## config.mk

```make
export PLATFORM = ihp-sg13g2
export DESIGN_NAME = sd_crc7_serial
export DESIGN_NICKNAME = d
export VERILOG_FILES = /design/src/rtl/sd_cmd_pkg.sv /design/src/rtl/sd_crc7_serial.sv
export SDC_FILE = /design/constraint.sdc
export NUM_CORES = 1
export LEC_CHECK = 0
export ABC_AREA = 1
export BUFFER_PORTS_ARGS = -buffer_cell sg13g2_buf_2
export CAP_MARGIN = 15
export CORE_AREA = 20 20 83 86
export CTS_BUF_LIST = sg13g2_buf_2 sg13g2_buf_4 sg13g2_buf_8
export DETAILED_ROUTE_END_ITERATION = 10
export DIE_AREA = 0 0 103 106
export PLACE_DENSITY = 0.32
export SLEW_MARGIN = 20
export SYNTH_ARGS = -nofsm -noshare
export SYNTH_HDL_FRONTEND = slang
export SYNTH_SLANG_ARGS = --single-unit
```

## constraint.sdc

```tcl
create_clock -name clk -period 0.8 [get_ports clk]
set_clock_uncertainty 0.15 [all_clocks]
set_input_delay 0.04 -clock clk [delete_from_list [all_inputs] [get_ports clk]]
set_output_delay 0.04 -clock clk [all_outputs]
set_load 0.02 [all_outputs]
```

## src/rtl/sd_cmd_pkg.sv

```systemverilog
// Shared definitions for the SD CMD-line datapath: response classes, frame lengths
// and the CRC7 generator used by both the serializer and the response checker.
package sd_cmd_pkg;

    localparam int SHORT_LEN = 48;
    localparam int LONG_LEN  = 136;
    localparam int SHORT_COV = 40;
    localparam int LONG_COV  = 120;

    // x^7 + x^3 + 1 with the x^7 term implicit
    localparam logic [6:0] CRC7_POLY = 7'h09;

    typedef enum logic [1:0] {
        RESP_R1 = 2'd0,
        RESP_R2 = 2'd1,
        RESP_R3 = 2'd2
    } resp_t;

    typedef enum logic [1:0] {
        ST_IDLE  = 2'd0,
        ST_CRC   = 2'd1,
        ST_CHECK = 2'd2
    } state_t;

    // Code 3 is not a distinct class; it behaves like an R1-class response.
    function automatic resp_t resp_decode(input logic [1:0] code);
        case (code)
            2'd1:    return RESP_R2;
            2'd2:    return RESP_R3;
            default: return RESP_R1;
        endcase
    endfunction

endpackage

```

## src/rtl/sd_crc7_serial.sv

```systemverilog
// Bit-serial CRC7 (SD command CRC), MSB first, zero initial value.
module sd_crc7_serial
    import sd_cmd_pkg::*;
(
    input  logic       clk,
    input  logic       reset,
    input  logic       clear,
    input  logic       bit_en,
    input  logic       bit_in,
    output logic [6:0] crc
);

    logic [6:0] crc_reg;
    logic       fb;

    assign fb  = bit_in ^ crc_reg[6];
    assign crc = crc_reg;

    always_ff @(posedge clk or negedge reset) begin
        if (!reset) begin
            crc_reg <= '0;
        end else if (clear) begin
            crc_reg <= '0;
        end else if (bit_en) begin
            crc_reg <= {crc_reg[5:0], 1'b0} ^ (fb ? CRC7_POLY : 7'd0);
        end
    end

endmodule

```

==> flow_summary_export.csv, run 1 <==
group,metric,value,unit
synthesis,netlist_instances,36,
clock_tree,h-tree-depth,1,
global_route,grt_start_max_net_pins,8,
place,placement.io_buffers,11,
timing,layout_worst_path_cycle_share,91.9,%
layout,areaGrowthSynthToFinish,29.3,%
critical_path,timing.rr.start,"crc[6]$_DFFE_PN0P_",
layout,num-fill-cells,282,
timing,worst-slew-pin-transition,0.139,ns
critical_path,cp.required,0.69,ns
global_route,grt_usage,1.80,%
global_route,globalRoute.totalOverflow,0,
synthesis,synth-simple-area-share,22.5,%
drt,post_drt_via_cell_ratio,5.15,
clock_tree,clockBufferDepth,2,
clock_tree,clock_tree_root_buffer_cell,"sg13g2_buf_2",
layout,layout-drive-gt1-share,37.7,%
floorplan,pin_count,12,
critical_path,path_cells,"inv_1, nand2_2, nand2_2, nand2_1, nand3_1, nand2_1",
critical_path,worstPathMaxFanout,3,
synthesis,postSynthAreaPerCell,15.7,um2
status,status,"finished, violations left",
drt,detailedRoute.firstIterationViolations,8,
clock_tree,cts.sinks,7,
flow_run,cap_viol_max_count,0,
synthesis,synth-warning-count,1,
floorplan,design.die.area,10900,um2
synthesis,post_synth_xor_area_fraction,0,%
floorplan,chipWidth,103,um
global_route,antenna_violations_before_repair,0,
critical_path,worst_r2r_endpoint,"crc[3]$_DFFE_PN0P_",
synthesis,post_synthesis_sequential_area_ratio,60.8,%
clock_tree,hold_buffers,1,
synthesis,area_of_the_mapped_netlist,564,um2
clock_tree,latest_clock_arrival_within_the_worst_skew_pair,0.15,ns
timing,period_minus_slack,0.735,ns
drt,dr_total_vias,273,
pwr,p_leak,0.190,uW
status,violations_in_the_final_reports,"negative hold slack",
timing,rsz0062_at_grt,"false",
clock_tree,cts-buffers-inserted,3,
clock_tree,clock_pin_slew_on_the_worst_setup_and_hold_paths,0.05,ns
critical_path,rr_worst_depth,6,
layout,nNetsFinal,59,
critical_path,arrival,0.63,ns
synthesis,synth_nets,41,
drt,drt-wirelength-per-cell,22.8,um
pwr,vdd_ir_drop_max,2.81,mV
floorplan,start_util,15.0,%
place,placed_wire_length_estimate,976,um
layout,number_of_flip_flops_under_the_largest_register_name,7,
pwr,powerDensity,1030,nW/um2
critical_path,timing.setup.critical_path_class,"flip-flop to flip-flop",
critical_path,critical_path.startpoint_type,"flip-flop",
global_route,first_pass_grt_wire_length,1950,um
place,routabilityCongestion,0.485,
critical_path,reg2reg_setup_slack,0.06,ns
drt,drtAntennaViolNets,0,
floorplan,coreArea,3770,um2
timing,finalHoldWorstSlack,-0.0445,ns
synthesis,dominant_combinational_cell_family_by_area_after_synthesis,"simple AND/OR/NAND/NOR gates",
synthesis,yosys-mux-area-fraction,0,%
timing,hold_viol,6,
timing,max_freq,1.36,GHz
worst_hold_path,whs_endpoint,"crc[5]$_DFFE_PN0P_",
clock_tree,clock_tree_from_tritoncts,"done",
critical_path,timing.critical_path.slowest_cell_delay,0.20,ns
timing,worst_rel_slew_slack,94.5,%
drt,finalWirelength,1210,um
clock_tree,cts_setup_buffers,0,
floorplan,fp.dieH,106,um
drt,detailedRoute.firstPassIterationCount,4,
floorplan,floorplan.tapcells,0,
timing,setup_violations,0,
worst_hold_path,hold_start,"bit_en",
drt,remaining_drc_errors,0,
synthesis,synth-compound-area-share,9.65,%
floorplan,rows,16,
timing,timing_max_transition_violations_final,0,
global_route,grt_pass1_vias,310,
synthesis,postSynthRegisterBits,7,
critical_path,crit_end_element,"flip-flop",
critical_path,crit_path_slowest_cell,"sg13g2_dfrbpq_2",
layout,num_antenna_cells,0,
layout,final_util,19.3,%
worst_hold_path,hold_path_class,"input pin to flip-flop",
timing,setup-tns-final,0,ns
worst_hold_path,whs_path_depth,4,
synthesis,post_synth_num_cell_types,7,
timing,fanout_violations,0,
[stage by stage]
step                      setup slack, ns  hold slack, ns  cell area, um2  power, uW  cells
after floorplan                    0.0129         -0.0130             564        550     36
after global placement             0.0282           0.126             671        591     48
after detailed placement           0.0362           0.116             671        589     48
after CTS                          0.0157         -0.0468             720        755     53
after global routing              0.00378         -0.0428             729        784     53
final                              0.0646         -0.0445             729        749     53
[per-layer routing]
metal,track usage (%),share of wire (%),wire length (um),vias up
Metal5,0,0,0,-
Metal4,0,0.33,4,0
Metal3,3.19,51,623,2
Metal2,4.14,48,583,119
Metal1,-,-,-,152
[critical path, delay by kind of cell (launching register included)]
family	cells	cell delay [ns]
flops	1	0.20
buf+inv	1	0.04
simple gates	5	0.24
[layout make-up]
class                   count  area, um2  area share, %
clock inverters             1       5.44          0.746
flip-flops and latches      7        345           47.3
clock buffers               3       27.2           3.73
inverters                   7       39.9           5.47
multi-input cells          22        189           25.9
repair buffers             13        123           16.9
[power breakdown]
group	switching, uW	internal (uW)	total [uW]
Sequential	9.52	500	509
Combinational	45.8	29.8	75.6
Clock	86.0	77.9	164
Total	141	607	749
[layout by cell type, fill, tap and decap left out]
master and n:
sg13g2_inv_2 1, sg13g2_buf_2 14, sg13g2_nand3_1 2, sg13g2_nand2_2 2, sg13g2_dfrbpq_2 1, sg13g2_inv_1 7
sg13g2_dlygate4sd3_1 1, sg13g2_dfrbpq_1 6, sg13g2_nor2_2 2, sg13g2_nand2_1 10, sg13g2_o21ai_1 6, sg13g2_buf_1 1
[cells in the mapped netlist]
master | n | area (um2)
sg13g2_nand2_1 | 12 | 87.1
sg13g2_o21ai_1 | 6 | 54.4
sg13g2_dfrbpq_1 | 7 | 343
sg13g2_inv_2 | 1 | 7.26
sg13g2_nor2_2 | 2 | 21.8
sg13g2_inv_1 | 6 | 32.7
sg13g2_nand3_1 | 2 | 18.1
[worst max path at each step]
stage / startpoint / end / slack (ns)
after global placement: clear / crc[0]$_DFFE_PN0P_ / 0.03
after floorplan: crc[6]$_DFFE_PN0P_ / crc[3]$_DFFE_PN0P_ / 0.01
after CTS: crc[6]$_DFFE_PN0P_ / crc[3]$_DFFE_PN0P_ / 0.02
after detailed placement: crc[6]$_DFFE_PN0P_ / crc[3]$_DFFE_PN0P_ / 0.04
final: crc[6]$_DFFE_PN0P_ / crc[3]$_DFFE_PN0P_ / 0.06
after global routing: crc[6]$_DFFE_PN0P_ / crc[3]$_DFFE_PN0P_ / 0.004
[cell families after synthesis]
logic type,count (synthesis)
AOI/OAI and AO/OA,6
buffers and inverters,7
DFF,7
and+or+nand+nor,16
[repair_timing]
| action | 4_1_cts | 5_1_grt |
|---|---|---|
| hold endpoints to repair | 13 | 3 |
| setup endpoints to repair | 0 | 1 |
| gates resized for setup | 0 | 3 |
Note: power is estimated with default switching activity, not from simulation.
==> inputs of run 2 (changes only) <==
--- a/config.mk
+++ b/config.mk
@@ -12,7 +12,7 @@
 export CTS_BUF_LIST = sg13g2_buf_2 sg13g2_buf_4 sg13g2_buf_8
 export DETAILED_ROUTE_END_ITERATION = 10
 export DIE_AREA = 0 0 103 106
-export PLACE_DENSITY = 0.32
+export PLACE_DENSITY = 0.31
 export SLEW_MARGIN = 20
 export SYNTH_ARGS = -nofsm -noshare
 export SYNTH_HDL_FRONTEND = slang
==> constraint.sdc (replaced) <==
create_clock -name clk -period 0.85 [get_ports clk]
set_clock_uncertainty 0.15 [all_clocks]
set_input_delay 0.0425 -clock clk [delete_from_list [all_inputs] [get_ports clk]]
set_output_delay 0.0425 -clock clk [all_outputs]
set_load 0.02 [all_outputs]
==> run 2 against run 1 <==
  * The run still ends with negative hold slack unresolved
  * Core utilization down 0.19 points
  * Via count down 2.9%
  * Worst hold slack better by 0.0029 ns
  * Highest routed layer unchanged
==> flow_summary_export.csv, run 2 (synthesis gave the netlist of run 1 again) <==
group,metric,value,unit
global_route,grt_usage,1.82,%
critical_path,timing.setup.critical_path_class,"flip-flop to flip-flop",
clock_tree,cts.sinks,7,
pwr,powerDensity,971,nW/um2
drt,drtAntennaViolNets,0,
clock_tree,clock_tree_from_tritoncts,"done",
drt,detailedRoute.firstPassIterationCount,2,
clock_tree,latest_clock_arrival_within_the_worst_skew_pair,0.15,ns
pwr,p_leak,0.190,uW
drt,remaining_drc_errors,0,
clock_tree,cts-buffers-inserted,3,
drt,detailedRoute.firstIterationViolations,5,
clock_tree,clock_tree_root_buffer_cell,"sg13g2_buf_2",
critical_path,arrival,0.64,ns
status,violations_in_the_final_reports,"negative hold slack",
layout,most-common-layout-cells,"sg13g2_buf_2 (14), sg13g2_nand2_1 (10), sg13g2_inv_1 (7)",
layout,layout-drive-gt1-share,38.5,%
global_route,antenna_violations_before_repair,0,
clock_tree,cts_setup_buffers,0,
drt,dr_total_vias,265,
global_route,grt_pass1_vias,328,
critical_path,path_cells,"inv_1, nand2_2, nand2_2, nand2_1, nand3_1, nand2_1",
status,status,"finished, violations left",
layout,final-seq-area,345,um2
timing,setup_violations,0,
pwr,power,701,uW
floorplan,coreArea,3770,um2
layout,number_of_flip_flops_under_the_largest_register_name,7,
timing,finalHoldWorstSlack,-0.0416,ns
flow_run,cap_viol_max_count,0,
layout,final_util,19.1,%
timing,timing_max_transition_violations_final,0,
drt,post_drt_via_cell_ratio,5.10,
floorplan,pin_count,12,
critical_path,crit_path_slowest_cell,"sg13g2_dfrbpq_2",
global_route,grt_start_max_net_pins,8,
pwr,vdd_ir_drop_max,2.75,mV
critical_path,crit_end_element,"flip-flop",
worst_hold_path,hold_path_class,"input pin to flip-flop",
place,post-place-cells,47,
layout,num_antenna_cells,0,
floorplan,design.die.area,10900,um2
floorplan,floorplan.tapcells,0,
layout,nNetsFinal,58,
global_route,globalRoute.totalOverflow,0,
clock_tree,clockBufferDepth,2,
floorplan,chipWidth,103,um
critical_path,critical_path.startpoint_type,"flip-flop",
timing,max_freq,1.33,GHz
clock_tree,clock_pin_slew_on_the_worst_setup_and_hold_paths,0.05,ns
critical_path,cp.required,0.74,ns
drt,drt-wirelength-per-cell,22.9,um
layout,area_of_the_multi_input_gates,189,um2
timing,period_minus_slack,0.753,ns
timing,rsz0062_at_grt,"true",
timing,worst-slew-pin-transition,0.142,ns
place,routabilityCongestion,0.474,
layout,post_layout_nonfiller_instances,52,
floorplan,start_util,15.0,%
place,placement.io_buffers,11,
floorplan,rows,16,
timing,layout_worst_path_cycle_share,88.6,%
layout,areaGrowthSynthToFinish,28.0,%
global_route,first_pass_grt_wire_length,2020,um
critical_path,timing.critical_path.slowest_cell_delay,0.19,ns
critical_path,worstPathMaxFanout,3,
timing,fanout_violations,0,
floorplan,fp.dieH,106,um
drt,finalWirelength,1190,um
clock_tree,h-tree-depth,1,
timing,setup-tns-final,0,ns
timing,hold_viol,6,
layout,most_common_cell_after_layout_fill_and_taps_aside,"sg13g2_buf_2",
layout,num-fill-cells,289,
clock_tree,hold_buffers,2,
timing,worst_rel_slew_slack,94.4,%
[run 2: layer usage]
metal,GRT usage [%],routed length [um]
Metal3,3.16,614
Metal4,0,2
Metal2,4.28,573
Metal5,0,0
[run 2: through the flow]
step                setup WS, ns  hold WS [ns]  area, um2
floorplan                 0.0629       -0.0105        564
global placement          0.0569         0.128        664
detailed placement        0.0440         0.120        664
CTS                      0.00402       -0.0125        729
global route             -0.0221       -0.0311        722
finish                    0.0971       -0.0416        722
[run 2: layout make-up]
class	count	share of cell area, %
clock buffer	3	3.77
clock inverter	1	0.754
inverter	7	5.53
multi-input combinational	22	26.1
sequential	7	47.7
timing repair buffer	12	16.1
[run 2: power by group]
part           internal [uW]  switching [uW]
combinational           27.6            43.2
clock                   73.2            78.2
sequential               470            8.64
total                    571             130
[run 2: final timing paths]
path / from / endpoint / slack [ns] / cells after the start
setup / recovery: crc[6]$_DFFE_PN0P_ / crc[3]$_DFFE_PN0P_ / 0.1 / 6
hold / removal: bit_en / crc[3]$_DFFE_PN0P_ / -0.04 / 4
setup reg to reg: crc[6]$_DFFE_PN0P_ / crc[3]$_DFFE_PN0P_ / 0.1 / 6
hold reg to reg: crc[1]$_DFFE_PN0P_ / crc[2]$_DFFE_PN0P_ / 0.15 / 2
max in group asynchronous: reset / crc[4]$_DFFE_PN0P_ / 0.17 / 2
min in group asynchronous: reset / crc[2]$_DFFE_PN0P_ / 0.35 / 2
[run 2: worst max-delay path: cells and delay by family (launching register included)]
| kind | cells | cell delay, ns |
|---|---|---|
| and+or+nand+nor | 5 | 0.25 |
| DFF | 1 | 0.19 |
| buffers and inverters | 1 | 0.05 |
[run 2: what timing repair did]
item                                   in CTS  in global routing
resized for setup                           0                  3
setup endpoints to repair                   0                  3
endpoints found under the hold margin      13                  3
==> inputs of run 3 (changes only) <==
--- a/config.mk
+++ b/config.mk
@@ -5,14 +5,14 @@
 export SDC_FILE = /design/constraint.sdc
 export NUM_CORES = 1
 export LEC_CHECK = 0
-export ABC_AREA = 1
+export ABC_AREA = 0
 export BUFFER_PORTS_ARGS = -buffer_cell sg13g2_buf_2
 export CAP_MARGIN = 15
 export CORE_AREA = 20 20 83 86
 export CTS_BUF_LIST = sg13g2_buf_2 sg13g2_buf_4 sg13g2_buf_8
 export DETAILED_ROUTE_END_ITERATION = 10
 export DIE_AREA = 0 0 103 106
-export PLACE_DENSITY = 0.31
+export PLACE_DENSITY = 0.32
 export SLEW_MARGIN = 20
 export SYNTH_ARGS = -nofsm -noshare
 export SYNTH_HDL_FRONTEND = slang
==> run 3 against run 2 <==
  * The run still ends with negative hold slack unresolved
  * Area after synthesis is 2.9% higher
  * Non-clock buffer count increased by 6
  * Critical path depth is 3 lower
  * Synthesized cell count shrank 5.6%
  * Worst hold slack better by 0.037 ns
  * Clock power is essentially flat
  * First-iteration DRC count grew to 3.0 times the previous value
  * Via count up 7.9%
  * Largest cell class unchanged
==> flow_summary_export.csv, run 3 <==
group,metric,value,unit
status,status,"finished, violations left",
status,violations_in_the_final_reports,"negative hold slack",
floorplan,chipWidth,103,um
timing,finalHoldWorstSlack,-0.00448,ns
synthesis,synth_top_flop_cell,"sg13g2_dfrbpq_1",
critical_path,path_cells,"xor2_1, or2_1, nand3_1",
layout,num_antenna_cells,0,
critical_path,worstPathMaxFanout,3,
synthesis,netlist.area_leader.share,59.1,%
clock_tree,clock_tree_root_buffer_cell,"sg13g2_buf_2",
clock_tree,latest_clock_arrival_within_the_worst_skew_pair,0.15,ns
clock_tree,cts-buffers-inserted,3,
critical_path,crit_end_element,"flip-flop",
global_route,grt_start_max_net_pins,8,
layout,layout.cell_area.non_filler,791,um2
timing,timing_max_transition_violations_final,0,
drt,drt-wirelength-per-cell,24.8,um
layout,num-fill-cells,283,
drt,finalWirelength,1360,um
clock_tree,clock_pin_slew_on_the_worst_setup_and_hold_paths,0.05,ns
drt,detailedRoute.firstIterationViolations,15,
layout,final_util,21.0,%
timing,max_freq,1.24,GHz
global_route,gr_layer_usage_metal3,3.75,%
critical_path,crit_path_slowest_cell,"sg13g2_dfrbpq_1",
floorplan,start_util,15.4,%
layout,nNetsFinal,61,
place,post-place-cells,47,
timing,period_minus_slack,0.808,ns
layout,area_of_the_multi_input_gates,229,um2
global_route,globalRoute.busiestLayer,"Metal2",
floorplan,fp.dieH,106,um
floorplan,floorplan.tapcells,0,
flow_run,cap_viol_max_count,0,
synthesis,yosys-top-cells-count,"sg13g2_dfrbpq_1 (7), sg13g2_a21oi_1 (6), sg13g2_nand2_1 (6)",
layout,final-seq-area,343,um2
critical_path,cp.required,0.73,ns
synthesis,postSynthAreaPerCell,17.1,um2
clock_tree,h-tree-depth,1,
global_route,antenna_violations_before_repair,0,
timing,hold_viol,4,
critical_path,cp_top_family,"flip-flops",
clock_tree,cts.sinks,7,
critical_path,reg2reg_setup_slack,0.04,ns
clock_tree,clock_tree_from_tritoncts,"done",
synthesis,post_synth_num_cell_types,11,
layout,layout-drive-gt1-share,27.3,%
timing,worst_rel_slew_slack,95.1,%
synthesis,synth_top_cells_by_area,"sg13g2_dfrbpq_1 (59%), sg13g2_a21oi_1 (9.4%), sg13g2_nand2b_1 (7.8%)",
pwr,vdd_ir_drop_max,9.61,mV
pwr,powerDensity,849,nW/um2
clock_tree,clockBufferDepth,2,
synthesis,netlist_instances,34,
global_route,globalRoute.totalOverflow,0,
pwr,p_leak,0.187,uW
synthesis,postSynthRegisterBits,7,
place,routabilityCongestion,0.520,
global_route,globalRoutemetal2Util,4.14,%
drt,post_drt_via_cell_ratio,5.20,
drt,drtAntennaViolNets,0,
floorplan,design.die.area,10900,um2
drt,remaining_drc_errors,0,
layout,areaGrowthSynthToFinish,36.2,%
timing,setup_violations,0,
layout,most_common_cell_after_layout_fill_and_taps_aside,"sg13g2_buf_2",
global_route,grt_pass1_vias,296,
worst_hold_path,hold_path_class,"input pin to flip-flop",
drt,detailedRoute.firstPassIterationCount,2,
place,placed_cell_area,695,um2
critical_path,critical_path.n_buffers_inverters,0,
clock_tree,cts_setup_buffers,0,
drt,dr_total_vias,286,
floorplan,coreArea,3770,um2
synthesis,post_synthesis_sequential_area_ratio,59.1,%
timing,rsz0062_at_grt,"true",
synthesis,synth_nets,39,
critical_path,critical_path.startpoint_type,"flip-flop",
synthesis,area_of_the_mapped_netlist,581,um2
floorplan,rows,16,
layout,most-common-layout-cells,"sg13g2_buf_2 (15), sg13g2_dfrbpq_1 (7), sg13g2_nand2_1 (6), sg13g2_a21oi_1 (6), sg13g2_nand2b_1 (5)",
layout,number_of_flip_flops_under_the_largest_register_name,7,
layout,post_layout_nonfiller_instances,55,
timing,fanout_violations,0,
synthesis,synth-warning-count,1,
place,placed_wire_length_estimate,1000,um
place,placement.io_buffers,11,
global_route,grt_usage,1.97,%
critical_path,timing.critical_path.slowest_cell_delay,0.21,ns
global_route,global_route.usage.metal4,0,%
synthesis,synth_area_leader_cell,"sg13g2_dfrbpq_1",
timing,layout_worst_path_cycle_share,95.1,%
timing,worst-slew-pin-transition,0.122,ns
floorplan,pin_count,12,
synthesis,yosys.cell_count.top_type,"sg13g2_dfrbpq_1",
critical_path,arrival,0.69,ns
global_route,first_pass_grt_wire_length,2090,um
critical_path,timing.setup.critical_path_class,"flip-flop to flip-flop",
-- run 3: worst paths after layout --
path                                         start                 end  cells after the start
worst min-delay path                         clear  crc[3]$_DFFE_PN0P_                      4
max in group asynchronous                    reset  crc[5]$_DFFE_PN0P_                      2
min in group asynchronous                    reset  crc[1]$_DFFE_PN0P_                      2
worst max-delay path            crc[6]$_DFFE_PN0P_  crc[3]$_DFFE_PN0P_                      3
worst max register to register  crc[6]$_DFFE_PN0P_  crc[3]$_DFFE_PN0P_                      3
worst min register to register  crc[1]$_DFFE_PN0P_  crc[2]$_DFFE_PN0P_                      2
-- run 3: logic make-up (layout without fill, tap and decap cells) --
group,Yosys count,count (layout),synth area share [%]
AO/OA/AOI/OAI,6,6,9.38
flip-flops,7,7,59.1
XOR/XNOR,1,1,2.50
buffers and inverters,1,22,1.56
AND/OR/NAND/NOR,19,19,27.5
-- run 3: per-layer routing --
layer	vias to the layer above	wire length, um
Metal2	126	685
Metal1	160	-
Metal3	0	678
Metal5	-	0
Metal4	0	0
-- run 3: layout make-up --
type                    instances  share of cell area [%]
repair buffers                 18                    23.6
clock inverters                 1                   0.688
multi-input cells              26                    28.9
flip-flops and latches          7                    43.3
clock buffers                   3                    3.44
-- run 3: report_power, final --
group	switching (uW)	internal, uW
registers	4.69	455
clock network	78.2	73.2
logic	28.7	31.6
total	112	560
-- run 3: worst register-to-register path, delay by kind of cell (launching register included) --
kind / cells / stage delay [ns]
xor gates and xnor gates: 1 / 0.16
DFF: 1 / 0.21
and+or+nand+nor: 2 / 0.17
-- run 3: stage by stage --
stage | setup TNS, ns | setup slack [ns] | power, uW
after detailed placement | 0 | 0.0548 | 518
after global placement | 0 | 0.0774 | 518
after global routing | -0.00238 | -0.00238 | 700
final | 0 | 0.0419 | 672
after floorplan | 0 | 0.0309 | 489
after CTS | 0 | 0.0213 | 688
-- run 3: what timing repair did --
item,4_1_cts,5_1_grt
gates resized for setup,0,1
hold buffers,5,0
endpoints found under the hold margin,5,0
setup endpoints to repair,0,2
